[src/rtl/vga_timing_gen.sv]
`timescale 1ns/1ps
// vga_timing_gen: VGA raster timing generator with built-in test patterns.
// Latency: syncs and colour reach the pins 2 pixel ticks after the stage-0 counters.
// Backpressure: none; free-running raster, pix_data must be valid one tick after pix_req.
// Ports: clk, reset (async, active-high); mode selects the pattern, latched once per frame;
//   pix_req/pix_x/pix_y ask for an external pixel, pix_data returns it {R,G,B};
//   frame_start pulses for one clk at the (0,0) wrap; VGA_* are the registered pin drivers.
module vga_timing_gen #(
  parameter int COLOR_BITS = 4,
  parameter int CLK_DIV    = 2,
  parameter int H_ACTIVE   = 640,
  parameter int H_FP       = 16,
  parameter int H_SYNC     = 96,
  parameter int H_BP       = 48,
  parameter int V_ACTIVE   = 480,
  parameter int V_FP       = 10,
  parameter int V_SYNC     = 2,
  parameter int V_BP       = 33,
  parameter bit H_POL      = 1'b0,
  parameter bit V_POL      = 1'b0
) (
  input  logic                    clk,
  input  logic                    reset,
  input  logic [1:0]              mode,
  input  logic [3*COLOR_BITS-1:0] pix_data,
  output logic                    pix_req,
  output logic [9:0]              pix_x,
  output logic [9:0]              pix_y,
  output logic                    frame_start,
  output logic [COLOR_BITS-1:0]   VGA_RED,
  output logic [COLOR_BITS-1:0]   VGA_GREEN,
  output logic [COLOR_BITS-1:0]   VGA_BLUE,
  output logic                    VGA_HSYNC,
  output logic                    VGA_VSYNC
);

  localparam int H_TOTAL = H_ACTIVE + H_FP + H_SYNC + H_BP;
  localparam int V_TOTAL = V_ACTIVE + V_FP + V_SYNC + V_BP;
  localparam int DIV_W   = (CLK_DIV > 1) ? $clog2(CLK_DIV) : 1;

  localparam logic [DIV_W-1:0] DIV_LAST = DIV_W'(CLK_DIV - 1);
  // Counters are 10 bits wide to match pix_x/pix_y; totals must not exceed 1024.
  localparam logic [9:0] H_LAST  = 10'(H_TOTAL - 1);
  localparam logic [9:0] V_LAST  = 10'(V_TOTAL - 1);
  localparam logic [9:0] H_ACT   = 10'(H_ACTIVE);
  localparam logic [9:0] V_ACT   = 10'(V_ACTIVE);
  localparam logic [9:0] H_SS    = 10'(H_ACTIVE + H_FP);
  localparam logic [9:0] H_SE    = 10'(H_ACTIVE + H_FP + H_SYNC);
  localparam logic [9:0] V_SS    = 10'(V_ACTIVE + V_FP);
  localparam logic [9:0] V_SE    = 10'(V_ACTIVE + V_FP + V_SYNC);
  localparam logic [COLOR_BITS-1:0] ONES = '1;

  logic [DIV_W-1:0]      div_q, div_d;
  logic [9:0]            h_cnt_q, h_cnt_d, v_cnt_q, v_cnt_d;
  logic                  act1_q, act1_d, hs1_q, hs1_d, vs1_q, vs1_d;
  logic [9:0]            x1_q, x1_d, y1_q, y1_d;
  logic [1:0]            mode_q, mode_d;
  logic                  frame_start_q, frame_start_d;
  logic [COLOR_BITS-1:0] red_q, red_d, green_q, green_d, blue_q, blue_d;
  logic                  hsync_q, hsync_d, vsync_q, vsync_d;

  logic                  ce, h_wrap, v_wrap;
  logic [2:0]            bar_idx;
  logic [COLOR_BITS-1:0] pat_r, pat_g, pat_b;

  always_comb begin
    ce     = (div_q == DIV_LAST);
    div_d  = ce ? '0 : div_q + DIV_W'(1);
    h_wrap = (h_cnt_q == H_LAST);
    v_wrap = (v_cnt_q == V_LAST);

    // Bar index floor(x*8/H_ACTIVE): count how many of the 7 bar edges x has passed.
    bar_idx = 3'd0;
    for (int k = 1; k < 8; k++) begin
      if (int'(x1_q) * 8 >= k * H_ACTIVE) bar_idx = bar_idx + 3'd1;
    end

    pat_r = '0;
    pat_g = '0;
    pat_b = '0;
    unique case (mode_q)
      2'd0: {pat_r, pat_g, pat_b} = pix_data;
      2'd1: begin
        pat_r = bar_idx[2] ? ONES : '0;
        pat_g = bar_idx[1] ? ONES : '0;
        pat_b = bar_idx[0] ? ONES : '0;
      end
      2'd2: {pat_r, pat_g, pat_b} = {ONES, ONES, ONES};
      2'd3: if (x1_q[4] ^ y1_q[4]) {pat_r, pat_g, pat_b} = {ONES, ONES, ONES};
      default: ;
    endcase
    if (!act1_q) begin
      pat_r = '0;
      pat_g = '0;
      pat_b = '0;
    end

    h_cnt_d = h_cnt_q;
    v_cnt_d = v_cnt_q;
    act1_d  = act1_q;
    hs1_d   = hs1_q;
    vs1_d   = vs1_q;
    x1_d    = x1_q;
    y1_d    = y1_q;
    red_d   = red_q;
    green_d = green_q;
    blue_d  = blue_q;
    hsync_d = hsync_q;
    vsync_d = vsync_q;
    mode_d  = mode_q;

    if (ce) begin
      // Stage 0: raster counters.
      h_cnt_d = h_wrap ? '0 : h_cnt_q + 10'd1;
      if (h_wrap) v_cnt_d = v_wrap ? '0 : v_cnt_q + 10'd1;
      // Stage 1: region flags and coordinates of the current counter position.
      act1_d  = (h_cnt_q < H_ACT) && (v_cnt_q < V_ACT);
      hs1_d   = (h_cnt_q >= H_SS) && (h_cnt_q < H_SE);
      vs1_d   = (v_cnt_q >= V_SS) && (v_cnt_q < V_SE);
      x1_d    = h_cnt_q;
      y1_d    = v_cnt_q;
      // Stage 2: pins; syncs follow the same two-tick path as colour.
      red_d   = pat_r;
      green_d = pat_g;
      blue_d  = pat_b;
      hsync_d = hs1_q ? H_POL : ~H_POL;
      vsync_d = vs1_q ? V_POL : ~V_POL;
      // Mode only changes between frames so a frame is never split across patterns.
      if (h_wrap && v_wrap) mode_d = mode;
    end
    frame_start_d = ce & h_wrap & v_wrap;
  end

  always_ff @(posedge clk or posedge reset) begin
    if (reset) begin
      div_q         <= '0;
      h_cnt_q       <= '0;
      v_cnt_q       <= '0;
      act1_q        <= 1'b0;
      hs1_q         <= 1'b0;
      vs1_q         <= 1'b0;
      x1_q          <= '0;
      y1_q          <= '0;
      mode_q        <= 2'd0;
      frame_start_q <= 1'b0;
      red_q         <= '0;
      green_q       <= '0;
      blue_q        <= '0;
      hsync_q       <= ~H_POL;
      vsync_q       <= ~V_POL;
    end else begin
      div_q         <= div_d;
      h_cnt_q       <= h_cnt_d;
      v_cnt_q       <= v_cnt_d;
      act1_q        <= act1_d;
      hs1_q         <= hs1_d;
      vs1_q         <= vs1_d;
      x1_q          <= x1_d;
      y1_q          <= y1_d;
      mode_q        <= mode_d;
      frame_start_q <= frame_start_d;
      red_q         <= red_d;
      green_q       <= green_d;
      blue_q        <= blue_d;
      hsync_q       <= hsync_d;
      vsync_q       <= vsync_d;
    end
  end

  assign pix_req     = act1_q;
  assign pix_x       = x1_q;
  assign pix_y       = y1_q;
  assign frame_start = frame_start_q;
  assign VGA_RED     = red_q;
  assign VGA_GREEN   = green_q;
  assign VGA_BLUE    = blue_q;
  assign VGA_HSYNC   = hsync_q;
  assign VGA_VSYNC   = vsync_q;

endmodule

[config.mk]
export PLATFORM = asap7
export DESIGN_NAME = vga_timing_gen
export DESIGN_NICKNAME = d
export VERILOG_FILES = /design/src/rtl/vga_timing_gen.sv
export SDC_FILE = /design/constraint.sdc
export NUM_CORES = 1
export LEC_CHECK = 0
export BUFFER_PORTS_ARGS = -buffer_cell BUFx2_ASAP7_75t_R
export CELL_PAD_IN_SITES_DETAIL_PLACEMENT = 1
export CELL_PAD_IN_SITES_GLOBAL_PLACEMENT = 2
export CORE_MARGIN = 1
export CORE_UTILIZATION = 43
export CORNER = BC
export CTS_BUF_LIST = BUFx4_ASAP7_75t_R
export DETAILED_ROUTE_END_ITERATION = 12
export GPL_TIMING_DRIVEN = 0
export HOLD_SLACK_MARGIN = 6.0
export PLACE_DENSITY = 0.9
export SLEW_MARGIN = 20
export SYNTH_ARGS = -nofsm -noshare
export SYNTH_HDL_FRONTEND = slang
export SYNTH_SLANG_ARGS = --single-unit
[constraint.sdc]
# times in ps, capacitances in fF
create_clock -name clk -period 440 [get_ports clk]
set_clock_uncertainty 10 [all_clocks]
set_input_delay 66 -clock clk [delete_from_list [all_inputs] [get_ports clk]]
set_output_delay 66 -clock clk [all_outputs]
set_load 10 [all_outputs]
==> summary.md, run 1 <==
| Metric | Value |
|---|---|
| Drt via density | `between 6 and 7` |
| Worst path slowest cell | `DFFASRHQNx1` |
| Seq/Total Area, Yosys | `52.99%` |
| Drc violations | `0` |
| Setup CP Type | `reg2reg` |
| Cell mode on critical path | `OR5x1` |
| Power per cell area | `5526 nW/µm²` |
| DR vias | `3,019` |
| Vias in the first global route | `3,021` |
| Chip height | `approximately 12 µm` |
| Max_cap viols | `0` |
| Antenna diode count | `0` |
| Placer Congestion | `between 0.5 and 0.6` |
| DRT iter0 DRCs | `48` |
| Top Usage Layer GRT | `M2` |
| Utilization after layout | `53.65%` |
| Synth cell types | `27` |
| Final WL | `861 µm` |
| Hold crit path type | `in2reg` |
| Leakage | `between 20 and 30 nW` |
| Setup WS pre-CTS | `204.1 ps` |
| Crit. End Element | `register` |
| RSZ-0062 raised after global routing | `false` |
| First-pass DRT Iterations | `2` |
| GRT overflow | `0` |
| GR Util M2 | `16.98%` |
| Boundary pin count | `52` |
| TritonCTS buffer count | `9` |
| Worst slew pin tran | `110.8 ps` |
| CP max stage delay | `56 ps` |
| Post-CTS sizing | `0` |
| Placed Area | `52.47 µm²` |
| Total Routing Usage GR | `under 10%` |
| CTS Buffer Depth | `2` |
| CTS tree | `built` |
| M4 Track Usage GR | `2.081%` |
| Fmax | `~4.2 GHz` |
| CP Buf/Inv Count | `0` |
| Area grow syn2layout | `23.35%` |
| Largest net degree at the start of global routing | `33` |
| Cell count after synthesis | `298` |
| CP Max Fanout | `7` |
| Worst Setup Start Kind | `register` |
| Synthesis Warnings | `1` |
| H-tree depth | `3` |
| Synth Register Bits | `61` |
| Data required time of the critical path | `462 ps` |
| Fin crit share | `a little over half` |
| Slew HR | `approximately 65%` |
| Filler Cells Inserted | `739` |
| Final Critical Period | `between 200 and 250 ps` |
| # setup viols final | `0` |
| Post-DP HPWL | `657.4 µm` |
| Cts hold-fix bufs | `0` |
| Number of clock sinks | `61` |
| Top delay family on crit path | `simple AND/OR/NAND/NOR gates` |
| GR Layer Usage M3 | `about 15%` |
| Synth Cell Area | `43.64 µm²` |
| I/O Buffers | `51` |
| Initial core utilization | `43.49%` |
| Die Area | `between 100 and 150 µm²` |
| Root buf cell | `BUFx4` |
| Final instance area | `53.83 µm²` |
| CTS clk-pin slew, worst paths | `16 ps` |
| Worst EP arrival | `260 ps` |
| Final TNS setup | `0 ps` |
| ANT nets after route | `0` |
| Slew Limit Fails | `0` |
| Post-CTS setup buffers | `0` |
| Nets | `between 400 and 500` |
| Skew-Pair Late Insertion Delay | `about 46 ps` |
| Core ar. | `between 100 and 150 µm²` |
| # rows | `37` |
| Design Power | `0.2975 mW` |
| Die Wd | `12.07 µm` |
| Outcome | `complete, no violations` |
| Share of cells above drive strength 1 | `32.39%` |
| Worst setup margin | `between 200 and 250 ps` |
| Wire per inst | `between 1.5 and 2 µm` |
| Final count of hold timing violations | `0` |
| Mean Syn Cell Area | `about 0.15 µm²` |
| IR drop worst, VDD | `approximately 1700 µV` |
| Global-route wire length before repair | `1.426 mm` |
| Critical Path, Cell by Cell | `OR5x1, OR2x6, OR5x1, OR4x1, XNOR2x1` |
[stage by stage]
| stage | std cells | hold WS [ps] |
|---|---|---|
| 4_1_cts | 500 | 21.58 |
| 3_3_place_gp | 483 | 28.14 |
| 3_5_place_dp | 484 | 28.60 |
| 5_1_grt | 500 | 20.37 |
| 2_1_floorplan | 358 | 26.66 |
| 6_report | 500 | 23.21 |
[path summary, 6_finish.rpt]
check,to,cells past startpoint,slack [ps],startpoint
setup reg to reg,v_cnt_q[8],5,203,ce
max in group asynchronous,VGA_HSYNC,3,319,reset
hold reg to reg,hs1_q,1,29,hs1_q
setup / recovery,v_cnt_q[8],5,203,ce
min in group asynchronous,pix_y[6],2,30,reset
hold / removal,VGA_RED[1],2,23,pix_data[9]
[layout by cell type, fill, tap and decap left out, types with 3 or more instances in the layout]
| cell | count |
|---|---|
| AO221x1 | 8 |
| AND2x2 | 11 |
| BUFx2 | 65 |
| OR2x2 | 6 |
| INVx2 | 6 |
| NAND2x1 | 26 |
| OR5x1 | 4 |
| OA21x2 | 23 |
| OAI21x1 | 6 |
| AND3x1 | 7 |
| DFFASRHQNx1 | 61 |
| OR3x1 | 16 |
| INVx1 | 62 |
| XNOR2x2 | 8 |
| AOI21x1 | 3 |
| BUFx4 | 9 |
| AND4x1 | 3 |
| AO21x1 | 14 |
| OR4x1 | 9 |
| TIEHIx1 | 61 |
| OA211x2 | 3 |
[synth_stat cells, drive strengths merged]
| cell type | count | share of area, % |
|---|---|---|
| TIEHI | 1 | 0.10 |
| AND3 | 7 | 1.4 |
| INV | 63 | 6.3 |
| BUF | 14 | 2.3 |
| NAND2 | 26 | 5.2 |
| OAI21 | 6 | 1.6 |
| OR3 | 16 | 3.2 |
| XOR2 | 2 | 0.74 |
| OR4 | 9 | 2.1 |
| MAJ | 1 | 0.30 |
| AO221 | 8 | 2.7 |
| OA211 | 3 | 0.80 |
| AND4 | 3 | 0.70 |
| NOR2 | 1 | 0.20 |
| AND2 | 11 | 2.2 |
| OA21 | 23 | 5.4 |
| AO32 | 2 | 0.53 |
| AOI21 | 3 | 0.80 |
| XNOR2 | 10 | 3.7 |
| AO21 | 14 | 2.8 |
| OR5 | 4 | 1.1 |
| AOI211 | 2 | 0.80 |
| DFFASRHQN | 61 | 53 |
| NOR3 | 1 | 0.37 |
| OR2 | 7 | 1.6 |
[metal layers]
metal	vias to the layer above	routed length [µm]	part of all wire (%)
M3	123	432	50
M1	1149	-	-
M6	0	0	0
M5	0	29	3.4
M2	1712	341	40
M4	35	58	6.7
M7	-	0	0
[final cells by class]
class	count	area, µm²	share of cell area (%)
Buffer	14	1.021	1.896
Clock buffer	9	0.9185	1.706
Clock inverter	7	0.4374	0.8126
Inverter	63	2.770	5.146
Multi-Input combinational cell	159	16.69	31.01
Sequential cell	61	23.12	42.96
Tap cell	74	2.158	4.009
Tie cell	61	2.668	4.957
Timing Repair Buffer	52	4.039	7.503
[where the power goes]
group | total, mW | switching (mW) | leakage (nW) | internal, mW
Clock | 0.133 | 0.0783 | 0.946 | 0.0545
Sequential | 0.137 | 0.000624 | 6.66 | 0.136
Combinational | 0.0277 | 0.0201 | 20.0 | 0.00755
Total | 0.297 | 0.0990 | 27.6 | 0.198
[sequential cells by signal (all words and copies together), names as in the netlist, 2 cells and up]
signal / flops
pix_x: 10
VGA_GREEN: 4
h_cnt_q: 10
mode_q: 2
pix_y: 10
VGA_BLUE: 4
v_cnt_q: 10
VGA_RED: 4
[logic make-up after synthesis]
group,count (synthesis),synth area share (%)
simple gates,85,18.08
buf+inv,77,8.654
compound gates,61,15.40
flops,61,52.99
xor+xnor,12,4.477
fa+ha+maj,1,0.3007
other cells,1,0.1002
(Power assumes the default switching activity.)
==> run 2: changes to the inputs <==
Settings changed: ABC_AREA set to 1, CORE_UTILIZATION 43 to 40, PLACE_DENSITY 0.9 to 0.85.
Clock period 440 ps to 228 ps, I/O delays scaled along.
==> summary.md, run 2 <==
| Metric | Value |
|---|---|
| Outcome | `complete, no violations` |
| Synth Cell Area | `47.14 µm² (+8.0%)` |
| Share of cells above drive strength 1 | `30.11% (-2.3 points)` |
| Post-CTS sizing | `0 (unchanged)` |
| Synth Flop Type | `DFFASRHQNx1` |
| Simple-gate portion of the synthesized area | `20.85% (+2.8 points)` |
| First-pass DRT Iterations | `4 (+2)` |
| CP Buf/Inv Count | `2 (+2)` |
| Slew HR | `69.31% (+3.9 points)` |
| Async S/R FF share, synth | `100.0% (unchanged)` |
| Drt via density | `5.868 (-2.8%)` |
| Cell mode on critical path | `NAND2x2` |
| Leakage | `30.42 nW (+10%)` |
| Logic pwr share | `10.8% (+1.5 points)` |
| Critical Path, Cell by Cell | `AND2x4, INVx2, OR5x1, NOR2x2, NAND2x2, INVx3, NAND2x2, XOR2x1` |
| H-tree depth | `3 (unchanged)` |
| # setup viols final | `0 (unchanged)` |
| Largest family of logic cells by synthesized area | `simple AND/OR/NAND/NOR gates` |
| Worst setup margin | `21.52 ps (-181.2 ps)` |
| M2 WL | `375 µm (+10%)` |
| Xor-xnor portion of the synthesized cell area | `3.433% (-1.0 points)` |
| CTS tree | `built` |
| Fin crit share | `90.56% (+37 points)` |
| I/O Buffers | `51 (unchanged)` |
| Sw frac | `33.05% (-0.23 points)` |
| Final count of hold timing violations | `0 (unchanged)` |
| DR vias | `3,245 (+7.5%)` |
| Area leader, netlist | `DFFASRHQNx1` |
| Share of the synthesized area in the top cell type | `49.06% (-3.9 points)` |
| Wire per inst | `1.734 µm (+0.71%)` |
| Cell count after synthesis | `331 (+11%)` |
| Slew Limit Fails | `0 (unchanged)` |
| Commonest non-fill, non-tap cell in the layout | `BUFx2` |
| Most frequent cells in the layout | `BUFx2, DFFASRHQNx1, TIEHIx1` |
| Synth cell types | `37 (+37%)` |
| CP max stage delay | `55 ps (about the same)` |
| Total Routing Usage GR | `7.475% (-0.088 points)` |
| Root buf cell | `BUFx4` |
| Design Power | `0.5964 mW (+100%)` |
| Boundary pin count | `52 (unchanged)` |
| CTS Buffer Depth | `2 (unchanged)` |
| CP Max Fanout | `9 (+2)` |
| Setup CP Type | `reg2reg` |
| Post-DP HPWL | `717 µm (+9.1%)` |
| Count leader, synth | `DFFASRHQNx1` |
| GRT overflow | `0 (unchanged)` |
| Mean Syn Cell Area | `0.1424 µm² (-2.8%)` |
| Sw power | `0.1971 mW (+99%)` |
| Placer Congestion | `0.5154 (-2.9%)` |
| Hold crit path type | `in2async` |
| Power per cell area | `10,160 nW/µm² (+84%)` |
| Synth Register Bits | `61 (unchanged)` |
| Crit. End Element | `register` |
| Largest net degree at the start of global routing | `35 (+6.1%)` |
| Top cells by count, synth | `DFFASRHQNx1, INVx1, AO21x1, NOR2x1, NAND2x1` |
| Worst path slowest cell | `DFFASRHQNx1` |
| Antenna diode count | `0 (unchanged)` |
| Worst Setup Start Kind | `register` |
| TritonCTS buffer count | `9 (unchanged)` |
| ANT nets after route | `0 (unchanged)` |
| Final WL | `959 µm (+11%)` |
| Final Critical Period | `206.5 ps (-30.81 ps)` |
| Compound-Gate Fraction of Synth Area | `17.26% (+1.9 points)` |
| Core ar. | `113.7 µm² (+13%)` |
| Synthesis Warnings | `1 (unchanged)` |
| M4 WL | `53 µm (-8.6%)` |
| Seq/Total Area, Yosys | `49.06% (-3.9 points)` |
| Worst slew pin tran | `98.21 ps (-12.55 ps)` |
| Worst EP arrival | `236 ps (-23 ps)` |
| Initial core utilization | `41.45% (-2.0 points)` |
| Setup WS pre-CTS | `24.51 ps (-179.6 ps)` |
| Cell Int Power | `0.3993 mW (+100%)` |
| Reg power frac | `44.3% (-1.8 points)` |
| IR drop worst, VDD | `5434 µV (+210%)` |
| Number of clock sinks | `61 (unchanged)` |
| Register-to-register path setup slack | `22 ps (-181 ps)` |
| Skew-Pair Late Insertion Delay | `47 ps (about the same)` |
| Max_cap viols | `0 (unchanged)` |
| Top post-synthesis cells by area | `DFFASRHQNx1, AO21x1, NOR2x1` |
| Drc violations | `0 (unchanged)` |
| # rows | `39 (+5.4%)` |
| CTS clk-pin slew, worst paths | `15 ps (about the same)` |
| Filler Cells Inserted | `821 (+11%)` |
| Adder-cell area share of the yosys netlist | `0% (-0.30 points)` |
| Global-route wire length before repair | `1.559 mm (+9.3%)` |
| Clock Power Share | `44.9% (+0.3 points)` |
| RSZ-0062 raised after global routing | `false` |
| Die Wd | `12.86 µm (+6.5%)` |
| Vias in the first global route | `3,257 (+7.8%)` |
| Top delay family on crit path | `simple AND/OR/NAND/NOR gates` |
| Fmax | `4.843 GHz (+15%)` |
| Die Area | `165.3 µm² (+13%)` |
| Nets | `487 (+11%)` |
| Chip height | `12.86 µm (+6.5%)` |
| WL M3 | `500 µm (+16%)` |
| Area grow syn2layout | `24.56%` |
| Data required time of the critical path | `258 ps (-205 ps)` |
| DRT iter0 DRCs | `41 (-15%)` |
-- run 2: power by group through the flow --
stage          Sequential, mW  Clock (mW)  Combinational (mW)
6_report                0.264       0.268              0.0645
3_5_place_dp            0.271           0              0.0578
4_1_cts                 0.264       0.272              0.0643
2_1_floorplan           0.272           0              0.0418
3_3_place_gp            0.272           0              0.0550
5_1_grt                 0.264       0.286              0.0681
-- run 2: area by class of cell --
cell class / count / area (µm²) / share of cell area, %
buffer: 15 / 1.371 / 2.334
clock buffer: 10 / 1.021 / 1.738
clock inverter: 5 / 0.3645 / 0.6208
inverter: 65 / 3.033 / 5.165
multi-input combinational: 189 / 19.58 / 33.35
sequential: 61 / 23.12 / 39.38
tap: 78 / 2.274 / 3.874
tie: 61 / 2.668 / 4.544
timing repair buffer: 69 / 5.278 / 8.989
-- run 2: worst min-delay path, delay by kind of cell --
kind | cells | cell delay (ps)
buf+inv | 3 | 57
-- run 2: metrics by stage --
step                TNS (ps)  instances  util, %  hold slack [ps]  area, µm²
floorplan                  0        391        -            21.79      49.76
global placement      -77.19        520    49.03            23.16      55.75
detailed placement         0        521    49.32            23.47      56.09
finish                     0        553    51.63            9.183      58.71
CTS                        0        553    51.63            9.318      58.71
global route               0        553    51.63            9.280      58.71
-- run 2: cell families after synthesis --
group                  after synthesis
AO/OA/AOI/OAI                       78
flip-flops                          61
AND/OR/NAND/NOR                    101
buffers and inverters               80
XOR/XNOR                            10
other                                1
-- run 2: repair_timing --
action                    4_1_cts  5_1_grt
hold endpoints to repair       41        0
setup buffers                   0        0
hold buffers                   17        0
-- run 2: worst paths after layout --
path	start	cells past startpoint	to
setup reg to reg	h_cnt_q[6]	8	v_cnt_q[7]
min in group clk	mode[1]	4	mode_q[1]
setup / recovery	h_cnt_q[6]	8	v_cnt_q[7]
hold / removal	reset	3	VGA_BLUE[3]
hold reg to reg	ce	0	ce
max in group asynchronous	reset	4	VGA_VSYNC
-- run 2: metal layers --
layer  track usage, %  part of all wire [%]  vias up
M1                  -                     -     1268
M4              2.344                   5.5       33
M2              15.68                    39     1821
M6                  0                     0        0
M5              2.470                   3.0        0
M7                  0                     0        -
M3              15.96                    52      123
==> run 3: changes to the inputs <==
Settings changed: RECOVER_POWER set to 100.
==> summary.md, run 3 (same netlist as run 2, synthesis figures left out) <==
| Metric | Value |
|---|---|
| Utilization after layout | `51.13% (-0.50 points)` |
| Critical Path, Cell by Cell | `BUFx6f, NOR2x1, NAND2x1, NOR2x1, NAND2x1, NOR2x1, NAND2x1, NOR2x1, OAI21x1, AOI21x1` |
| Final count of hold timing violations | `0 (unchanged)` |
| Most frequent cells in the layout | `BUFx2, DFFASRHQNx1, TIEHIx1, INVx1, NOR2x1` |
| CP Buf/Inv Count | `1 (-1)` |
| H-tree depth | `3 (unchanged)` |
| Skew-Pair Late Insertion Delay | `47 ps (about the same)` |
| Cell mode on critical path | `NOR2x1` |
| Share of cells above drive strength 1 | `28.42% (-1.7 points)` |
| Vias in the first global route | `3,257 (unchanged)` |
| Number of clock sinks | `61 (unchanged)` |
| Root buf cell | `BUFx4` |
| Slew HR | `45.67% (-24 points)` |
| Power per cell area | `10,220 nW/µm² (+0.67%)` |
| Top delay family on crit path | `simple AND/OR/NAND/NOR gates` |
| Worst EP arrival | `242 ps (+6 ps)` |
| Chip height | `12.86 µm (unchanged)` |
| Post-CTS setup buffers | `0 (unchanged)` |
| Die Wd | `12.86 µm (unchanged)` |
| Max_cap viols | `0 (unchanged)` |
| ANT nets after route | `0 (unchanged)` |
| Setup CP Type | `reg2reg` |
| Hold crit path type | `in2reg` |
| Die Area | `165.3 µm² (unchanged)` |
| Drc violations | `0 (unchanged)` |
| TritonCTS buffer count | `9 (unchanged)` |
| Data required time of the critical path | `258 ps (about the same)` |
| CTS clk-pin slew, worst paths | `16 ps (+2 ps)` |
| DRT iter0 DRCs | `40 (-2.4%)` |
| Area grow syn2layout | `23.35%` |
| Worst slew pin tran | `173.8 ps (+75.63 ps)` |
| Crit. End Element | `register` |
| Worst path slowest cell | `DFFASRHQNx1` |
| IR drop worst, VDD | `5435 µV (about the same)` |
| Slew Limit Fails | `0 (unchanged)` |
| Filler Cells Inserted | `820 (-0.12%)` |
| Post-DP HPWL | `717 µm (unchanged)` |
| Commonest non-fill, non-tap cell in the layout | `BUFx2` |
| Post-CTS sizing | `0 (unchanged)` |
| RSZ-0062 raised after global routing | `false` |
| Placer Congestion | `0.5154 (unchanged)` |
| DR vias | `3,247 (+0.062%)` |
| Leakage | `29.65 nW (-2.5%)` |
| Boundary pin count | `52 (unchanged)` |
| Final TNS setup | `0 ps (unchanged)` |
| Largest net degree at the start of global routing | `35 (unchanged)` |
| Nets | `487 (unchanged)` |
| # rows | `39 (unchanged)` |
| Global-route wire length before repair | `1.559 mm (unchanged)` |
| Total Routing Usage GR | `7.475% (unchanged)` |
| CTS Buffer Depth | `2 (unchanged)` |
| CTS tree | `built` |
| GRT overflow | `0 (unchanged)` |
| Final WL | `959 µm (unchanged)` |
| Fmax | `4.726 GHz (-2.4%)` |
| CP max stage delay | `47 ps (-8 ps)` |
| CP Max Fanout | `9 (unchanged)` |
| Worst Setup Start Kind | `register` |
| Fin crit share | `92.81% (+2.2 points)` |
| Core ar. | `113.7 µm² (unchanged)` |
| Antenna diode count | `0 (unchanged)` |
| Outcome | `complete, no violations` |
| First-pass DRT Iterations | `4 (unchanged)` |
| Wire per inst | `1.734 µm (unchanged)` |
| Initial core utilization | `41.45% (unchanged)` |
| Final Critical Period | `211.6 ps (+5.127 ps)` |
| I/O Buffers | `51 (unchanged)` |
| # setup viols final | `0 (unchanged)` |
| Drt via density | `5.872 (about the same)` |
==> run 3: changes by cell type in the layout (fill, tap and decap cells not counted) <==
cell     change
INVx1        +6
INVx2        -6
BUFx2        +3
BUFx16f      -1
BUFx4f       -1
BUFx6f       -1
NAND2x1      +1
NAND2x2      -1
NOR2x1       +1
NOR2x2       -1
==> run 3: repair_timing <==
item | in CTS | in global routing
hold buffers | 17 | 0
setup endpoints to repair | 0 | 0
endpoints found under the hold margin | 41 | 0
==> run 3: worst min-delay path, stage by stage <==
cell and delay (ps):
BUFx2 10, BUFx2 12, BUFx2 12, AO21x1 14
==> run 3: power breakdown <==
part | switching (mW) | internal (mW)
clock | 0.153 | 0.115
combinational | 0.0425 | 0.0198
sequential | 0.00119 | 0.263
==> run 3: metrics by stage <==
stage               cell area (µm²)  cells  worst slack (ps)  hold slack, ps  power, mW
floorplan                     49.76    391             18.23           21.79     0.3135
global placement              55.75    520            -40.19           23.16     0.3271
detailed placement            56.09    521             24.51           23.47     0.3291
CTS                           58.71    553             22.36           9.318     0.6009
global route                  58.15    553             7.395           11.74     0.6162
finish                        58.15    553             16.39           14.47     0.5945
==> run 3: final timing paths <==
| path | end | startpoint | depth (start not counted) | slack, ps |
|---|---|---|---|---|
| min | mode_q[1] | mode[1] | 4 | 14 |
| min in group asynchronous | VGA_BLUE[3] | reset | 3 | 33 |
| min reg2reg | ce | ce | 0 | 24 |
| max | h_cnt_q[9] | ce | 10 | 16 |
| max reg2reg | h_cnt_q[9] | ce | 10 | 16 |
| max in group asynchronous | VGA_VSYNC | reset | 4 | 38 |
==> run 3: cell type report <==
| cell class | instances | area, µm² | area share, % |
|---|---|---|---|
| plain buffers | 15 | 1.254 | 2.156 |
| clock buffers | 10 | 1.021 | 1.755 |
| clock inverters | 5 | 0.3645 | 0.6269 |
| inverters | 65 | 2.945 | 5.065 |
| multi-input cells | 189 | 19.46 | 33.48 |
| flip-flops and latches | 61 | 23.12 | 39.77 |
| well taps | 78 | 2.274 | 3.912 |
| tie cells | 61 | 2.668 | 4.589 |
| repair buffers | 69 | 5.030 | 8.651 |
==> run 3: per-layer routing <==
metal	share of wire (%)	vias up	track usage (%)	wire (µm)
M1	-	1268	-	-
M2	39	1821	15.68	374
M3	52	125	15.96	500
M4	5.7	33	2.344	55
M5	3.0	0	2.470	29
M6	0	0	0	0
M7	0	-	0	0
